===== config.mk =====
export PLATFORM = ihp-sg13g2
export DESIGN_NAME = pipe_ctrl
export DESIGN_NICKNAME = d
export VERILOG_FILES = /design/src/rtl/pipe_ctrl_pkg.sv /design/src/rtl/pipe_hazard_unit.sv /design/src/rtl/pipe_ctrl.sv
export SDC_FILE = /design/constraint.sdc
export NUM_CORES = 1
export LEC_CHECK = 0
export BUFFER_PORTS_ARGS = -buffer_cell sg13g2_buf_2
export CAP_MARGIN = 5
export CORE_MARGIN = 20
export CORE_UTILIZATION = 47
export CTS_BUF_LIST = sg13g2_buf_4 sg13g2_buf_8
export CTS_CLUSTER_DIAMETER = 100
export CTS_CLUSTER_SIZE = 7
export DETAILED_ROUTE_END_ITERATION = 6
export PLACE_DENSITY = 0.81
export SLEW_MARGIN = 15
export SYNTH_ARGS = -nofsm -noshare
export SYNTH_HDL_FRONTEND = slang
export SYNTH_HIERARCHICAL = 1
export SYNTH_SLANG_ARGS = --single-unit

===== constraint.sdc =====
create_clock -name clk -period 1.6 [get_ports clk]
set_clock_uncertainty 0.2 [all_clocks]
set_input_delay 0.32 -clock clk [delete_from_list [all_inputs] [get_ports clk]]
set_output_delay 0.32 -clock clk [all_outputs]
set_load 0.1 [all_outputs]

===== src/rtl/pipe_ctrl_pkg.sv =====
// Shared opcode, instruction-field and FSM definitions for the pipe_ctrl
// fetch/execute/writeback pipeline.
package pipe_ctrl_pkg;

   typedef enum logic [1:0] {
      OP_ADD  = 2'b00,
      OP_SUB  = 2'b01,
      OP_NOP  = 2'b10,
      OP_HALT = 2'b11
   } op_t;

   typedef enum logic [1:0] {
      ST_IDLE,
      ST_RUN,
      ST_DRAIN,
      ST_DONE
   } state_t;

   localparam int unsigned OP_MSB  = 31;
   localparam int unsigned OP_LSB  = 30;
   localparam int unsigned RD_MSB  = 29;
   localparam int unsigned RD_LSB  = 25;
   localparam int unsigned RS1_MSB = 24;
   localparam int unsigned RS1_LSB = 20;
   localparam int unsigned RS2_MSB = 19;
   localparam int unsigned RS2_LSB = 15;

   function automatic logic is_alu(input op_t op);
      return (op == OP_ADD) || (op == OP_SUB);
   endfunction

endpackage


===== src/rtl/pipe_hazard_unit.sv =====
// Read-after-write hazard detector between the execute and writeback stages.
module pipe_hazard_unit
   import pipe_ctrl_pkg::*;
(
   input  logic       ex_valid,
   input  op_t        ex_op,
   input  logic [4:0] ex_rs1,
   input  logic [4:0] ex_rs2,
   input  logic       wb_we,
   input  logic [4:0] wb_rd,
   output logic       stall
);

   always_comb begin
      stall = ex_valid && is_alu(ex_op) && wb_we && (wb_rd != '0) &&
              ((ex_rs1 == wb_rd) || (ex_rs2 == wb_rd));
   end

endmodule


===== src/rtl/pipe_ctrl.sv =====
// Three-stage fetch/execute/writeback controller with one-cycle hazard stall
// and HALT-driven drain.
module pipe_ctrl
   import pipe_ctrl_pkg::*;
#(
   parameter int ADDR_W = 5,
   parameter int CNT_W  = 8
) (
   input  logic              clk,
   input  logic              rst_n,
   input  logic              start,
   input  logic [31:0]       fetch_inst,
   output logic [ADDR_W-1:0] pc,
   output logic              fetch_en,
   output logic              ex_valid,
   output logic [31:0]       ex_inst,
   output logic              wb_valid,
   output logic              wb_we,
   output logic [4:0]        wb_rd,
   output logic              stall,
   output logic              busy,
   output logic              done,
   output logic [CNT_W-1:0]  retire_cnt
);

   state_t     state;
   op_t        ex_op;
   logic [4:0] ex_rd;
   logic [4:0] ex_rs1;
   logic [4:0] ex_rs2;
   logic       ex_halt;

   always_comb begin
      ex_op    = op_t'(ex_inst[OP_MSB:OP_LSB]);
      ex_rd    = ex_inst[RD_MSB:RD_LSB];
      ex_rs1   = ex_inst[RS1_MSB:RS1_LSB];
      ex_rs2   = ex_inst[RS2_MSB:RS2_LSB];
      ex_halt  = ex_valid && (ex_op == OP_HALT);
      fetch_en = (state == ST_RUN) && !stall && !ex_halt;
      busy     = (state == ST_RUN) || (state == ST_DRAIN);
      done     = (state == ST_DONE);
   end

   pipe_hazard_unit u_hazard (
      .ex_valid (ex_valid),
      .ex_op    (ex_op),
      .ex_rs1   (ex_rs1),
      .ex_rs2   (ex_rs2),
      .wb_we    (wb_we),
      .wb_rd    (wb_rd),
      .stall    (stall)
   );

   always_ff @(posedge clk or negedge rst_n) begin
      if (!rst_n) begin
         state      <= ST_IDLE;
         pc         <= '0;
         ex_valid   <= 1'b0;
         ex_inst    <= '0;
         wb_valid   <= 1'b0;
         wb_we      <= 1'b0;
         wb_rd      <= '0;
         retire_cnt <= '0;
      end else begin
         case (state)
            ST_IDLE, ST_DONE: begin
               if (start) begin
                  state      <= ST_RUN;
                  pc         <= '0;
                  ex_valid   <= 1'b0;
                  ex_inst    <= '0;
                  wb_valid   <= 1'b0;
                  wb_we      <= 1'b0;
                  wb_rd      <= '0;
                  retire_cnt <= '0;
               end
            end
            ST_RUN, ST_DRAIN: begin
               if (wb_valid)
                  retire_cnt <= retire_cnt + 1'b1;

               // IF/EX holds its instruction through a stall, empties otherwise
               if (fetch_en) begin
                  ex_inst  <= fetch_inst;
                  ex_valid <= 1'b1;
                  pc       <= pc + 1'b1;
               end else if (!stall) begin
                  ex_valid <= 1'b0;
               end

               if (stall) begin
                  wb_valid <= 1'b0;
                  wb_we    <= 1'b0;
               end else begin
                  wb_valid <= ex_valid && !ex_halt;
                  wb_we    <= ex_valid && is_alu(ex_op);
                  wb_rd    <= ex_rd;
               end

               if ((state == ST_RUN) && ex_halt)
                  state <= ST_DRAIN;
               else if ((state == ST_DRAIN) && !wb_valid && !ex_valid)
                  state <= ST_DONE;
            end
            default: state <= ST_IDLE;
         endcase
      end
   end

endmodule


==> implementation parameters, run 1 <==
Parameter                              Value

Run status
  Result of the run ... complete, but fails checks
  Violated checks ... setup timing

STA
  Count of final max-slew check failures ... 0
  RSZ-0062 raised after global routing ... true
  PnR worst setup slack ... -0.189 ns
  Setup TNS ... -6.21 ns
  Final setup violation count ... 37
  Max Fclk ... 559 MHz
  Post-route minimum period ... 1.79 ns
  Pin slew with the least headroom to its limit ... 0.234 ns
  Final-report hold violation count ... 0
  Headroom to the max-slew limit ... 90.7%
  Pins over their fanout limit ... 0
  Final critical-path share of the clock period ... 112%

Logic synthesis
  Flip-flop cell with the highest count after synthesis ... sg13g2_dfrbpq_1
  Synthesized instance count ... 237
  Post-Syn Area ... 4620 um^2
  Number of synthesized register bits ... 55
  Net count after synthesis ... 272
  Dominant combinational cell family by area after synthesis ... simple AND/OR/NAND/NOR gates
  Cell types with the largest area share after synthesis ... sg13g2_dfrbpq_1 (58%), sg13g2_a21o_1 (8.8%), sg13g2_and2_1 (6.9%)
  Fraction of the mapped netlist area in compound gates ... 12.9%
  Average cell area after synthesis ... 19.5 um^2
  Area share of the largest cell type after synthesis ... 58.3%
  Post-synthesis sequential area ratio ... 58.3%
  Most frequent cell after synthesis ... sg13g2_dfrbpq_1
  Unique cell type count in the Yosys netlist ... 29
  Proportion of synthesized area in mux cells ... 2.36%
  Share of the synthesized netlist area taken by xor and xnor gates ... 4.08%
  Ranking of synthesized cells by instance count ... sg13g2_dfrbpq_1 (55), sg13g2_and2_1 (35), sg13g2_a21o_1 (32), sg13g2_inv_1 (16), sg13g2_nand3_1 (16)
  Share of synthesized cell area in and, or, nand and nor gates ... 16.9%
  Library cell occupying the most area in the post-synthesis netlist ... sg13g2_dfrbpq_1
  Yosys synthesis warning count ... 4

Setup path
  Slowest CP cell ... sg13g2_dfrbpq_2
  Endpoint class of the critical path ... register
  Critical-path cell list ... xor2_1, nor3_2, nand3_1, a221oi_1, or3_1, inv_8, buf_2, nor2_2, buf_8, buf_16, a21o_1
  Reg-to-reg startpoint ... wb_rd[1]
  Crit-path max FO ... 8
  Worst setup path category ... register to register
  Highest cell delay on the worst timing path ... 0.20 ns
  Crit path required time ... 1.52 ns
  First element of the critical path ... wb_rd[1]
  Top cell family by delay on the critical path ... simple AND/OR/NAND/NOR gates
  Crit start category ... register
  Crit path arrival time ... 1.71 ns
  Buffers plus inverters on the worst setup path ... 4

Floorplan
  Die span in x ... 139 um
  Effective utilization at floorplan ... 49.5%
  Core Footprint ... 9340 um^2
  DIE AREA ... 19400 um^2
  Number of standard-cell rows in the floorplan ... 25
  Number of tap cells added at floorplan ... 0
  Number of top-level design ports ... 92
  Die Y-Extent ... 139 um

Clock network
  Clock insertion delay at the later pin of the skew report ... 0.24 ns
  Clock H-tree levels ... 3
  Total clock buffers created by CTS ... 9
  CTS Sinks ... 55
  Max Buffers Root-to-Sink ... 2
  Clock-pin transition on the worst setup and hold timing paths ... 0.05 ns
  Total of hold buffers inserted after clock tree synthesis ... 0
  TritonCTS clock tree ... built
  Root buffer cell ... sg13g2_buf_4

Routing
  Post-detailed-route DRC marker count ... 0
  Metal4 wire length ... 77 um
  Post-Route WL ... 10.6 mm
  Detailed Route Iter0 Violations ... 82
  Metal2 WL ... 5.67 mm
  Routed via count ... 2144
  Detail Route Antenna Nets ... 0
  Highest metal layer with signal wires ... Metal4
  Routed length on Metal3 ... 4.86 mm
  Via-per-instance ratio ... 5.44
  First-pass iteration count of the detailed router ... 4
  Post-detailed-route wirelength per cell ... 26.9 um

Power
  PD cells ... 1390 nW/um^2
  Reported leakage power ... 236 nW
  Worst ir drop on vdd ... 16.3 mV
  Tot Pwr ... 0.00876 W

Placement
  Total placed cells including tap cells ... 374
  Half-perimeter wire length of the detailed placement result ... 8.36 mm
  Count of buffers inserted at the top-level ports ... 91
  Final estimated routing congestion in global placement ... 0.571

Cells and area
  Number of inserted diodes ... 0
  Count of filler cells inserted in the layout ... 457
  Nets@finish ... 424
  Fin cells ... 394
  Fraction of layout instances using a drive strength above 1 ... 36.5%
  Area grow syn2layout ... 36.7%

Global routing
  Pin count of the biggest net entering global routing ... 9
  Number of global-route vias before repair ... 2298
  All-layer global routing usage ... 7.44%
  Number of antenna violations at the first check in global routing ... 0
  Wire length of the first global-routing pass ... 15.7 mm
  Congestion Overflow GR ... 0

Hold path
  Worst hold-check path type ... primary input to register
  Worst hold path startpoint ... start

Flow run
  Number of max-cap violations ... 0
## layout by cell type, fill, tap and decap left out, types with 11 or more instances in the layout
master,instances
sg13g2_a21o_1,32
sg13g2_and2_1,35
sg13g2_buf_1,38
sg13g2_buf_2,96
sg13g2_buf_4,11
sg13g2_buf_8,11
sg13g2_dfrbpq_1,40
sg13g2_dfrbpq_2,15
sg13g2_inv_1,23
sg13g2_nand3_1,16
sg13g2_o21ai_1,15
## kinds of logic after synthesis
group / after synthesis
AOI/OAI and AO/OA: 52
xor gates and xnor gates: 13
muxes: 6
DFF: 55
buffers and inverters: 27
and+or+nand+nor: 84
## worst register-to-register path, stage by stage, from the launching register on
cell and delay [ns]:
sg13g2_dfrbpq_2 0.20, sg13g2_xor2_1 0.12, sg13g2_nor3_2 0.11, sg13g2_nand3_1 0.08
sg13g2_a221oi_1 0.19, sg13g2_or3_1 0.19, sg13g2_inv_8 0.04, sg13g2_buf_2 0.12
sg13g2_nor2_2 0.10, sg13g2_buf_8 0.13, sg13g2_buf_16 0.09, sg13g2_a21o_1 0.10
## final timing paths
| kind | slack [ns] | endpoint | cells past startpoint |
|---|---|---|---|
| setup / recovery | -0.19 | ex_inst[21] | 11 |
| hold / removal | 0.06 | state[1] | 2 |
| setup reg to reg | -0.19 | ex_inst[21] | 11 |
| min in group asynchronous | 0.14 | ex_inst[24] | 1 |
| hold reg to reg | 0.12 | ex_inst[11] | 1 |
| max in group asynchronous | 0.67 | pc[1] | 3 |
## timing repair
action	in CTS	in global routing
setup buffers	4	2
setup endpoints to repair	42	44
gates resized for setup	18	6
pin swaps	4	8
## final cells by class
class / count / area, um^2 / area share [%]
clock inverter: 7 / 38.1 / 0.603
timing repair buffer: 151 / 1620 / 25.6
sequential: 55 / 2720 / 43.1
multi-input combinational: 155 / 1700 / 27.0
clock buffer: 9 / 131 / 2.07
inverter: 17 / 105 / 1.67
## through the flow
| stage | instance area, um^2 | setup WS, ns | utilization, % | hold WS, ns |
|---|---|---|---|---|
| 2_1_floorplan | 4670 | -1.22 | - | 0.100 |
| 3_3_place_gp | 5940 | -0.00877 | 63.6 | 0.0982 |
| 3_5_place_dp | 5940 | -0.0670 | 63.6 | 0.102 |
| 4_1_cts | 6310 | -0.214 | 67.6 | 0.0555 |
| 5_1_grt | 6320 | -0.296 | 67.6 | 0.0499 |
| 6_report | 6320 | -0.189 | 67.6 | 0.0645 |
## routing by layer
metal / GRT usage [%] / vias up
Metal1: - / 1158
Metal2: 18.4 / 970
Metal3: 12.1 / 16
Metal4: 0 / 0
Metal5: 0 / -
## power by group
group / internal [W] / switching, W / total (W)
registers: 0.00274 / 0.000300 / 0.00305
logic: 0.00186 / 0.00333 / 0.00519
clock network: 0.000221 / 0.000304 / 0.000526
## flip-flops by register name, indices dropped and copies added, names as in the netlist
name and flops:
ex_inst 32, retire_cnt 8, pc 5, wb_we 1, ex_valid 1, wb_rd 5
state 2, wb_valid 1
(Power assumes the default switching activity.)
==> run 2: changes to the inputs <==
--- a/config.mk
+++ b/config.mk
@@ -14,6 +14,7 @@
 export CTS_CLUSTER_SIZE = 7
 export DETAILED_ROUTE_END_ITERATION = 6
 export PLACE_DENSITY = 0.81
+export RECOVER_POWER = 50
 export SLEW_MARGIN = 15
 export SYNTH_ARGS = -nofsm -noshare
 export SYNTH_HDL_FRONTEND = slang
==> implementation parameters, run 2 (synthesis results as in run 1) <==
Parameter                              Value

Clock network
  Clock H-tree levels ... 3
  Root buffer cell ... sg13g2_buf_4
  Max Buffers Root-to-Sink ... 2
  Clock-pin transition on the worst setup and hold timing paths ... 0.05 ns
  Total clock buffers created by CTS ... 9
  Clock insertion delay at the later pin of the skew report ... 0.24 ns
  TritonCTS clock tree ... built
  CTS Sinks ... 55

STA
  Headroom to the max-slew limit ... 83.1%
  Pins over their fanout limit ... 0
  RSZ-0062 raised after global routing ... true
  Pin slew with the least headroom to its limit ... 0.425 ns
  Max Fclk ... 559 MHz
  Final-report hold violation count ... 0
  PnR worst setup slack ... -0.189 ns
  Count of final max-slew check failures ... 0
  Post-route minimum period ... 1.79 ns
  Final setup violation count ... 37
  Final critical-path share of the clock period ... 112%

Setup path
  Crit path required time ... 1.52 ns
  Crit start category ... register
  Setup crit end ... ex_inst[21]
  Setup slack of the worst register-to-register path ... -0.19 ns
  Crit-path max FO ... 8
  Worst setup path category ... register to register
  Reg-to-reg startpoint ... wb_rd[1]
  R2r endpoint ... ex_inst[21]
  R2R depth ... 11
  First element of the critical path ... wb_rd[1]
  Crit path arrival time ... 1.71 ns
  Endpoint class of the critical path ... register

Cells and area
  Post-layout util ... 67.3%
  Number of inserted diodes ... 0
  Count of filler cells inserted in the layout ... 463
  Fin cells ... 394
  Area grow syn2layout ... 36.1%
  Flip-flop count of the largest register after layout ... 32
  Nets@finish ... 424
  Design Area, Final ... 6290 um^2
  Most frequent cells in the layout ... sg13g2_buf_2 (91), sg13g2_buf_1 (44), sg13g2_dfrbpq_1 (40)
  Storage cell area ... 2720 um^2
  Register with the highest flop count ... ex_inst
  Most common cell after layout, fill and taps aside ... sg13g2_buf_2
  Regs by FF count ... ex_inst (32), retire_cnt (8)
  Fraction of layout instances using a drive strength above 1 ... 35.0%
  Area of the multi-input gates ... 1700 um^2

Routing
  Routed via count ... 2145
  First-pass iteration count of the detailed router ... 4
  Detailed Route Iter0 Violations ... 74
  Post-detailed-route wirelength per cell ... 27.0 um
  Via-per-instance ratio ... 5.44
  Detail Route Antenna Nets ... 0
  Post-detailed-route DRC marker count ... 0
  Post-Route WL ... 10.6 mm

Global routing
  Congestion Overflow GR ... 0
  All-layer global routing usage ... 7.44%
  Wire length of the first global-routing pass ... 15.7 mm
  Pin count of the biggest net entering global routing ... 9
  Number of antenna violations at the first check in global routing ... 0
  Number of global-route vias before repair ... 2298

Floorplan
  Die Y-Extent ... 139 um
  Number of tap cells added at floorplan ... 0
  DIE AREA ... 19400 um^2
  Number of standard-cell rows in the floorplan ... 25
  Number of top-level design ports ... 92
  Die span in x ... 139 um
  Effective utilization at floorplan ... 49.5%
  Core Footprint ... 9340 um^2

Flow run
  Number of max-cap violations ... 0

Power
  Worst ir drop on vdd ... 23.0 mV
  Reported leakage power ... 236 nW
  PD cells ... 1390 nW/um^2
  Tot Pwr ... 0.00875 W

Placement
  Total placed cells including tap cells ... 374
  Count of buffers inserted at the top-level ports ... 91
  Standard cell area after detailed placement ... 5940 um^2
  Half-perimeter wire length of the detailed placement result ... 8.36 mm
  Final estimated routing congestion in global placement ... 0.571

Run status
  Result of the run ... complete, but fails checks
  Violated checks ... setup timing

Hold path
  Worst hold-check path type ... primary input to register
## run 2: cell count changes in the layout (fill, tap and decap cells not counted)
cell          change
sg13g2_buf_1      +6
sg13g2_buf_2      -5
sg13g2_buf_8      -1
## run 2: routing by layer
metal | track usage (%) | wire length, um
Metal3 | 12.1 | 4900
Metal4 | 0 | 60
Metal2 | 18.4 | 5680
Metal5 | 0 | 0
## run 2: area by class of cell
cell class	instances	area share, %
clock inverter	7	0.606
sequential	55	43.3
timing repair buffer	151	25.3
multi-input combinational	155	27.1
inverter	17	1.67
clock buffer	9	2.08
## run 2: how the worst min path moves through the flow
stage                  endpoint  slack [ns]        start  cells after the start
floorplan              state[0]        0.10     state[0]                      2
global placement    ex_inst[14]         0.1  ex_inst[14]                      1
detailed placement   ex_inst[3]        0.10   ex_inst[3]                      1
CTS                    state[1]        0.06        start                      2
global route           state[1]        0.05        start                      2
finish                 state[1]        0.06        start                      2
## run 2: power by group
group	internal, W	switching, W
clock	0.000221	0.000306
combinational	0.00185	0.00333
sequential	0.00274	0.000300
## run 2: worst max-delay path: stages, from the launching register on
cell             delay [ns]
sg13g2_dfrbpq_2        0.20
sg13g2_xor2_1          0.12
sg13g2_nor3_2          0.11
sg13g2_nand3_1         0.08
sg13g2_a221oi_1        0.19
sg13g2_or3_1           0.19
sg13g2_inv_8           0.04
sg13g2_buf_2           0.12
sg13g2_nor2_2          0.10
sg13g2_buf_8           0.12
sg13g2_buf_16          0.09
sg13g2_a21o_1          0.10
## run 2: metrics by stage
stage / worst slack, ns / setup TNS (ns) / hold WS [ns]
after floorplan: -1.22 / -53.14 / 0.100
after global placement: -0.00877 / -0.0461 / 0.0982
after detailed placement: -0.0670 / -1.69 / 0.102
after CTS: -0.214 / -7.14 / 0.0555
after global routing: -0.296 / -9.97 / 0.0499
final: -0.189 / -6.24 / 0.0625
## run 2: repair_timing
action	in CTS	in global routing
gates resized for setup	18	6
setup buffers	4	2
pin swaps	4	8
endpoints found under the setup margin	42	44
hold buffers	0	0
==> run 3: changes to the inputs <==
--- a/config.mk
+++ b/config.mk
@@ -10,11 +10,12 @@
 export CORE_MARGIN = 20
 export CORE_UTILIZATION = 47
 export CTS_BUF_LIST = sg13g2_buf_4 sg13g2_buf_8
-export CTS_CLUSTER_DIAMETER = 100
 export CTS_CLUSTER_SIZE = 7
 export DETAILED_ROUTE_END_ITERATION = 6
+export GPL_TIMING_DRIVEN = 0
 export PLACE_DENSITY = 0.81
 export RECOVER_POWER = 50
+export SETUP_SLACK_MARGIN = 0.2
 export SLEW_MARGIN = 15
 export SYNTH_ARGS = -nofsm -noshare
 export SYNTH_HDL_FRONTEND = slang
==> implementation parameters, run 3 (synthesis results as in run 1) <==
Parameter                              Value

Routing
  Routed via count ... 2213
  Post-detailed-route wirelength per cell ... 27.1 um
  First-pass iteration count of the detailed router ... 4
  Via-per-instance ratio ... 5.44
  Detail Route Antenna Nets ... 0
  Detailed Route Iter0 Violations ... 121
  Post-detailed-route DRC marker count ... 0
  Post-Route WL ... 11.0 mm

Setup path
  R2r endpoint ... ex_inst[10]
  R2R depth ... 16
  Worst setup path category ... register to primary output
  Endpoint class of the critical path ... primary output
  Reg-to-reg startpoint ... wb_rd[2]
  Crit path required time ... 1.08 ns
  Crit start category ... register
  Setup slack of the worst register-to-register path ... -0.41 ns
  Crit path arrival time ... 1.50 ns
  Crit-path max FO ... 5

Placement
  Count of buffers inserted at the top-level ports ... 91
  Final estimated routing congestion in global placement ... 0.567
  Standard cell area after detailed placement ... 5660 um^2
  Half-perimeter wire length of the detailed placement result ... 7.90 mm
  Setup Slack @ Placement ... -0.559 ns

Cells and area
  Most common cell after layout, fill and taps aside ... sg13g2_buf_2
  Area grow syn2layout ... 46.9%
  Design Area, Final ... 6790 um^2
  Count of filler cells inserted in the layout ... 415
  Regs by FF count ... ex_inst (32), retire_cnt (8)
  Nets@finish ... 437
  Fraction of layout instances using a drive strength above 1 ... 40.3%
  Flip-flop count of the largest register after layout ... 32
  Register with the highest flop count ... ex_inst
  Most frequent cells in the layout ... sg13g2_buf_2 (96), sg13g2_buf_1 (39), sg13g2_and2_1 (35)
  Number of inserted diodes ... 0

STA
  RSZ-0062 raised after global routing ... true
  Pins over their fanout limit ... 0
  Max Fclk ... 496 MHz
  Final-report hold violation count ... 0
  Pin slew with the least headroom to its limit ... 0.258 ns
  PnR worst setup slack ... -0.417 ns
  Headroom to the max-slew limit ... 89.7%
  Count of final max-slew check failures ... 0
  Final setup violation count ... 43
  Post-route minimum period ... 2.02 ns
  Final critical-path share of the clock period ... 126%
  Final worst hold slack ... 0.0541 ns

Global routing
  Number of global-route vias before repair ... 2330
  Congestion Overflow GR ... 0
  Number of antenna violations at the first check in global routing ... 0
  Pin count of the biggest net entering global routing ... 9
  Wire length of the first global-routing pass ... 16.2 mm
  All-layer global routing usage ... 7.60%

Power
  PD cells ... 1420 nW/um^2
  Tot Pwr ... 0.00967 W
  Worst ir drop on vdd ... 13.2 mV
  Reported leakage power ... 223 nW

Hold path
  Worst hold-check path type ... primary input to register
  Worst hold path startpoint ... start
  Worst Hold Path EP ... state[1]
  Worst hold path stage count ... 2

Clock network
  Clock-pin transition on the worst setup and hold timing paths ... 0.05 ns
  Total clock buffers created by CTS ... 9
  Clock insertion delay at the later pin of the skew report ... 0.24 ns
  Root buffer cell ... sg13g2_buf_4
  TritonCTS clock tree ... built
  Clock H-tree levels ... 3
  Max Buffers Root-to-Sink ... 2
  CTS Sinks ... 55

Run status
  Result of the run ... complete, but fails checks
  Violated checks ... setup timing

Floorplan
  Number of standard-cell rows in the floorplan ... 25
  Die Y-Extent ... 139 um
  Die span in x ... 139 um
  Number of tap cells added at floorplan ... 0
  Core Footprint ... 9340 um^2
  Effective utilization at floorplan ... 49.5%
  DIE AREA ... 19400 um^2
  Number of top-level design ports ... 92

Flow run
  Number of max-cap violations ... 0
run 3: cell types whose count changed in the layout (fill, tap and decap cells not counted), sizes merged:
cell | previous run | this run
buf | 160 | 173
run 3: how the worst max path moves through the flow:
stage                  start     endpoint  slack (ns)  cells past startpoint
detailed placement  wb_rd[4]  ex_inst[22]       -0.56                     11
finish              wb_rd[2]     fetch_en       -0.42                     11
floorplan           wb_rd[1]  ex_inst[31]       -1.22                     10
global placement    wb_rd[4]     fetch_en       -0.40                      9
global route        wb_rd[2]   ex_inst[7]       -0.53                     16
CTS                 wb_rd[1]     fetch_en       -0.39                     11
run 3: critical path, cell delays in order, from the launching register on:
cell and delay (ns):
sg13g2_dfrbpq_2 0.21, sg13g2_xor2_1 0.11, sg13g2_nor3_2 0.10, sg13g2_nand3_1 0.09
sg13g2_a221oi_1 0.19, sg13g2_buf_2 0.13, sg13g2_or3_1 0.10, sg13g2_buf_8 0.09
sg13g2_inv_8 0.02, sg13g2_buf_16 0.07, sg13g2_buf_16 0.07, sg13g2_buf_16 0.08
run 3: per-layer routing:
metal   up-vias  global-route usage [%]  routed length (um)
Metal3       28                    12.3                4960
Metal2      995                    18.9                5910
Metal5        -                       0                  20
Metal4        2                       0                 164
Metal1     1188                       -                   -
run 3: what timing repair did:
item,4_1_cts,5_1_grt
pin swaps,11,10
hold buffers,0,0
setup endpoints to repair,49,53
gates resized for setup,51,25
setup buffers,28,14
cloned,0,0
run 3: cell type report:
class	count	area [um^2]	share of cell area [%]
Sequential cell	55	2730	40.3
Timing Repair Buffer	154	1800	26.5
Multi-Input combinational cell	155	1700	25.1
Buffer	10	270	3.98
Clock buffer	9	131	1.92
Inverter	17	111	1.63
Clock inverter	7	38.1	0.561
run 3: metrics by stage:
stage | TNS (ns) | util (%) | instances
after floorplan | -53.14 | - | 237
after global placement | -11.23 | 58.9 | 328
after detailed placement | -18.56 | 60.5 | 349
after CTS | -11.62 | 69.3 | 393
after global routing | -19.01 | 72.7 | 407
final | -14.35 | 72.7 | 407
run 3: power breakdown:
group,switching (W),internal (W)
clock,0.000311,0.000221
sequential,0.000294,0.00276
combinational,0.00348,0.00261
total,0.00408,0.00559
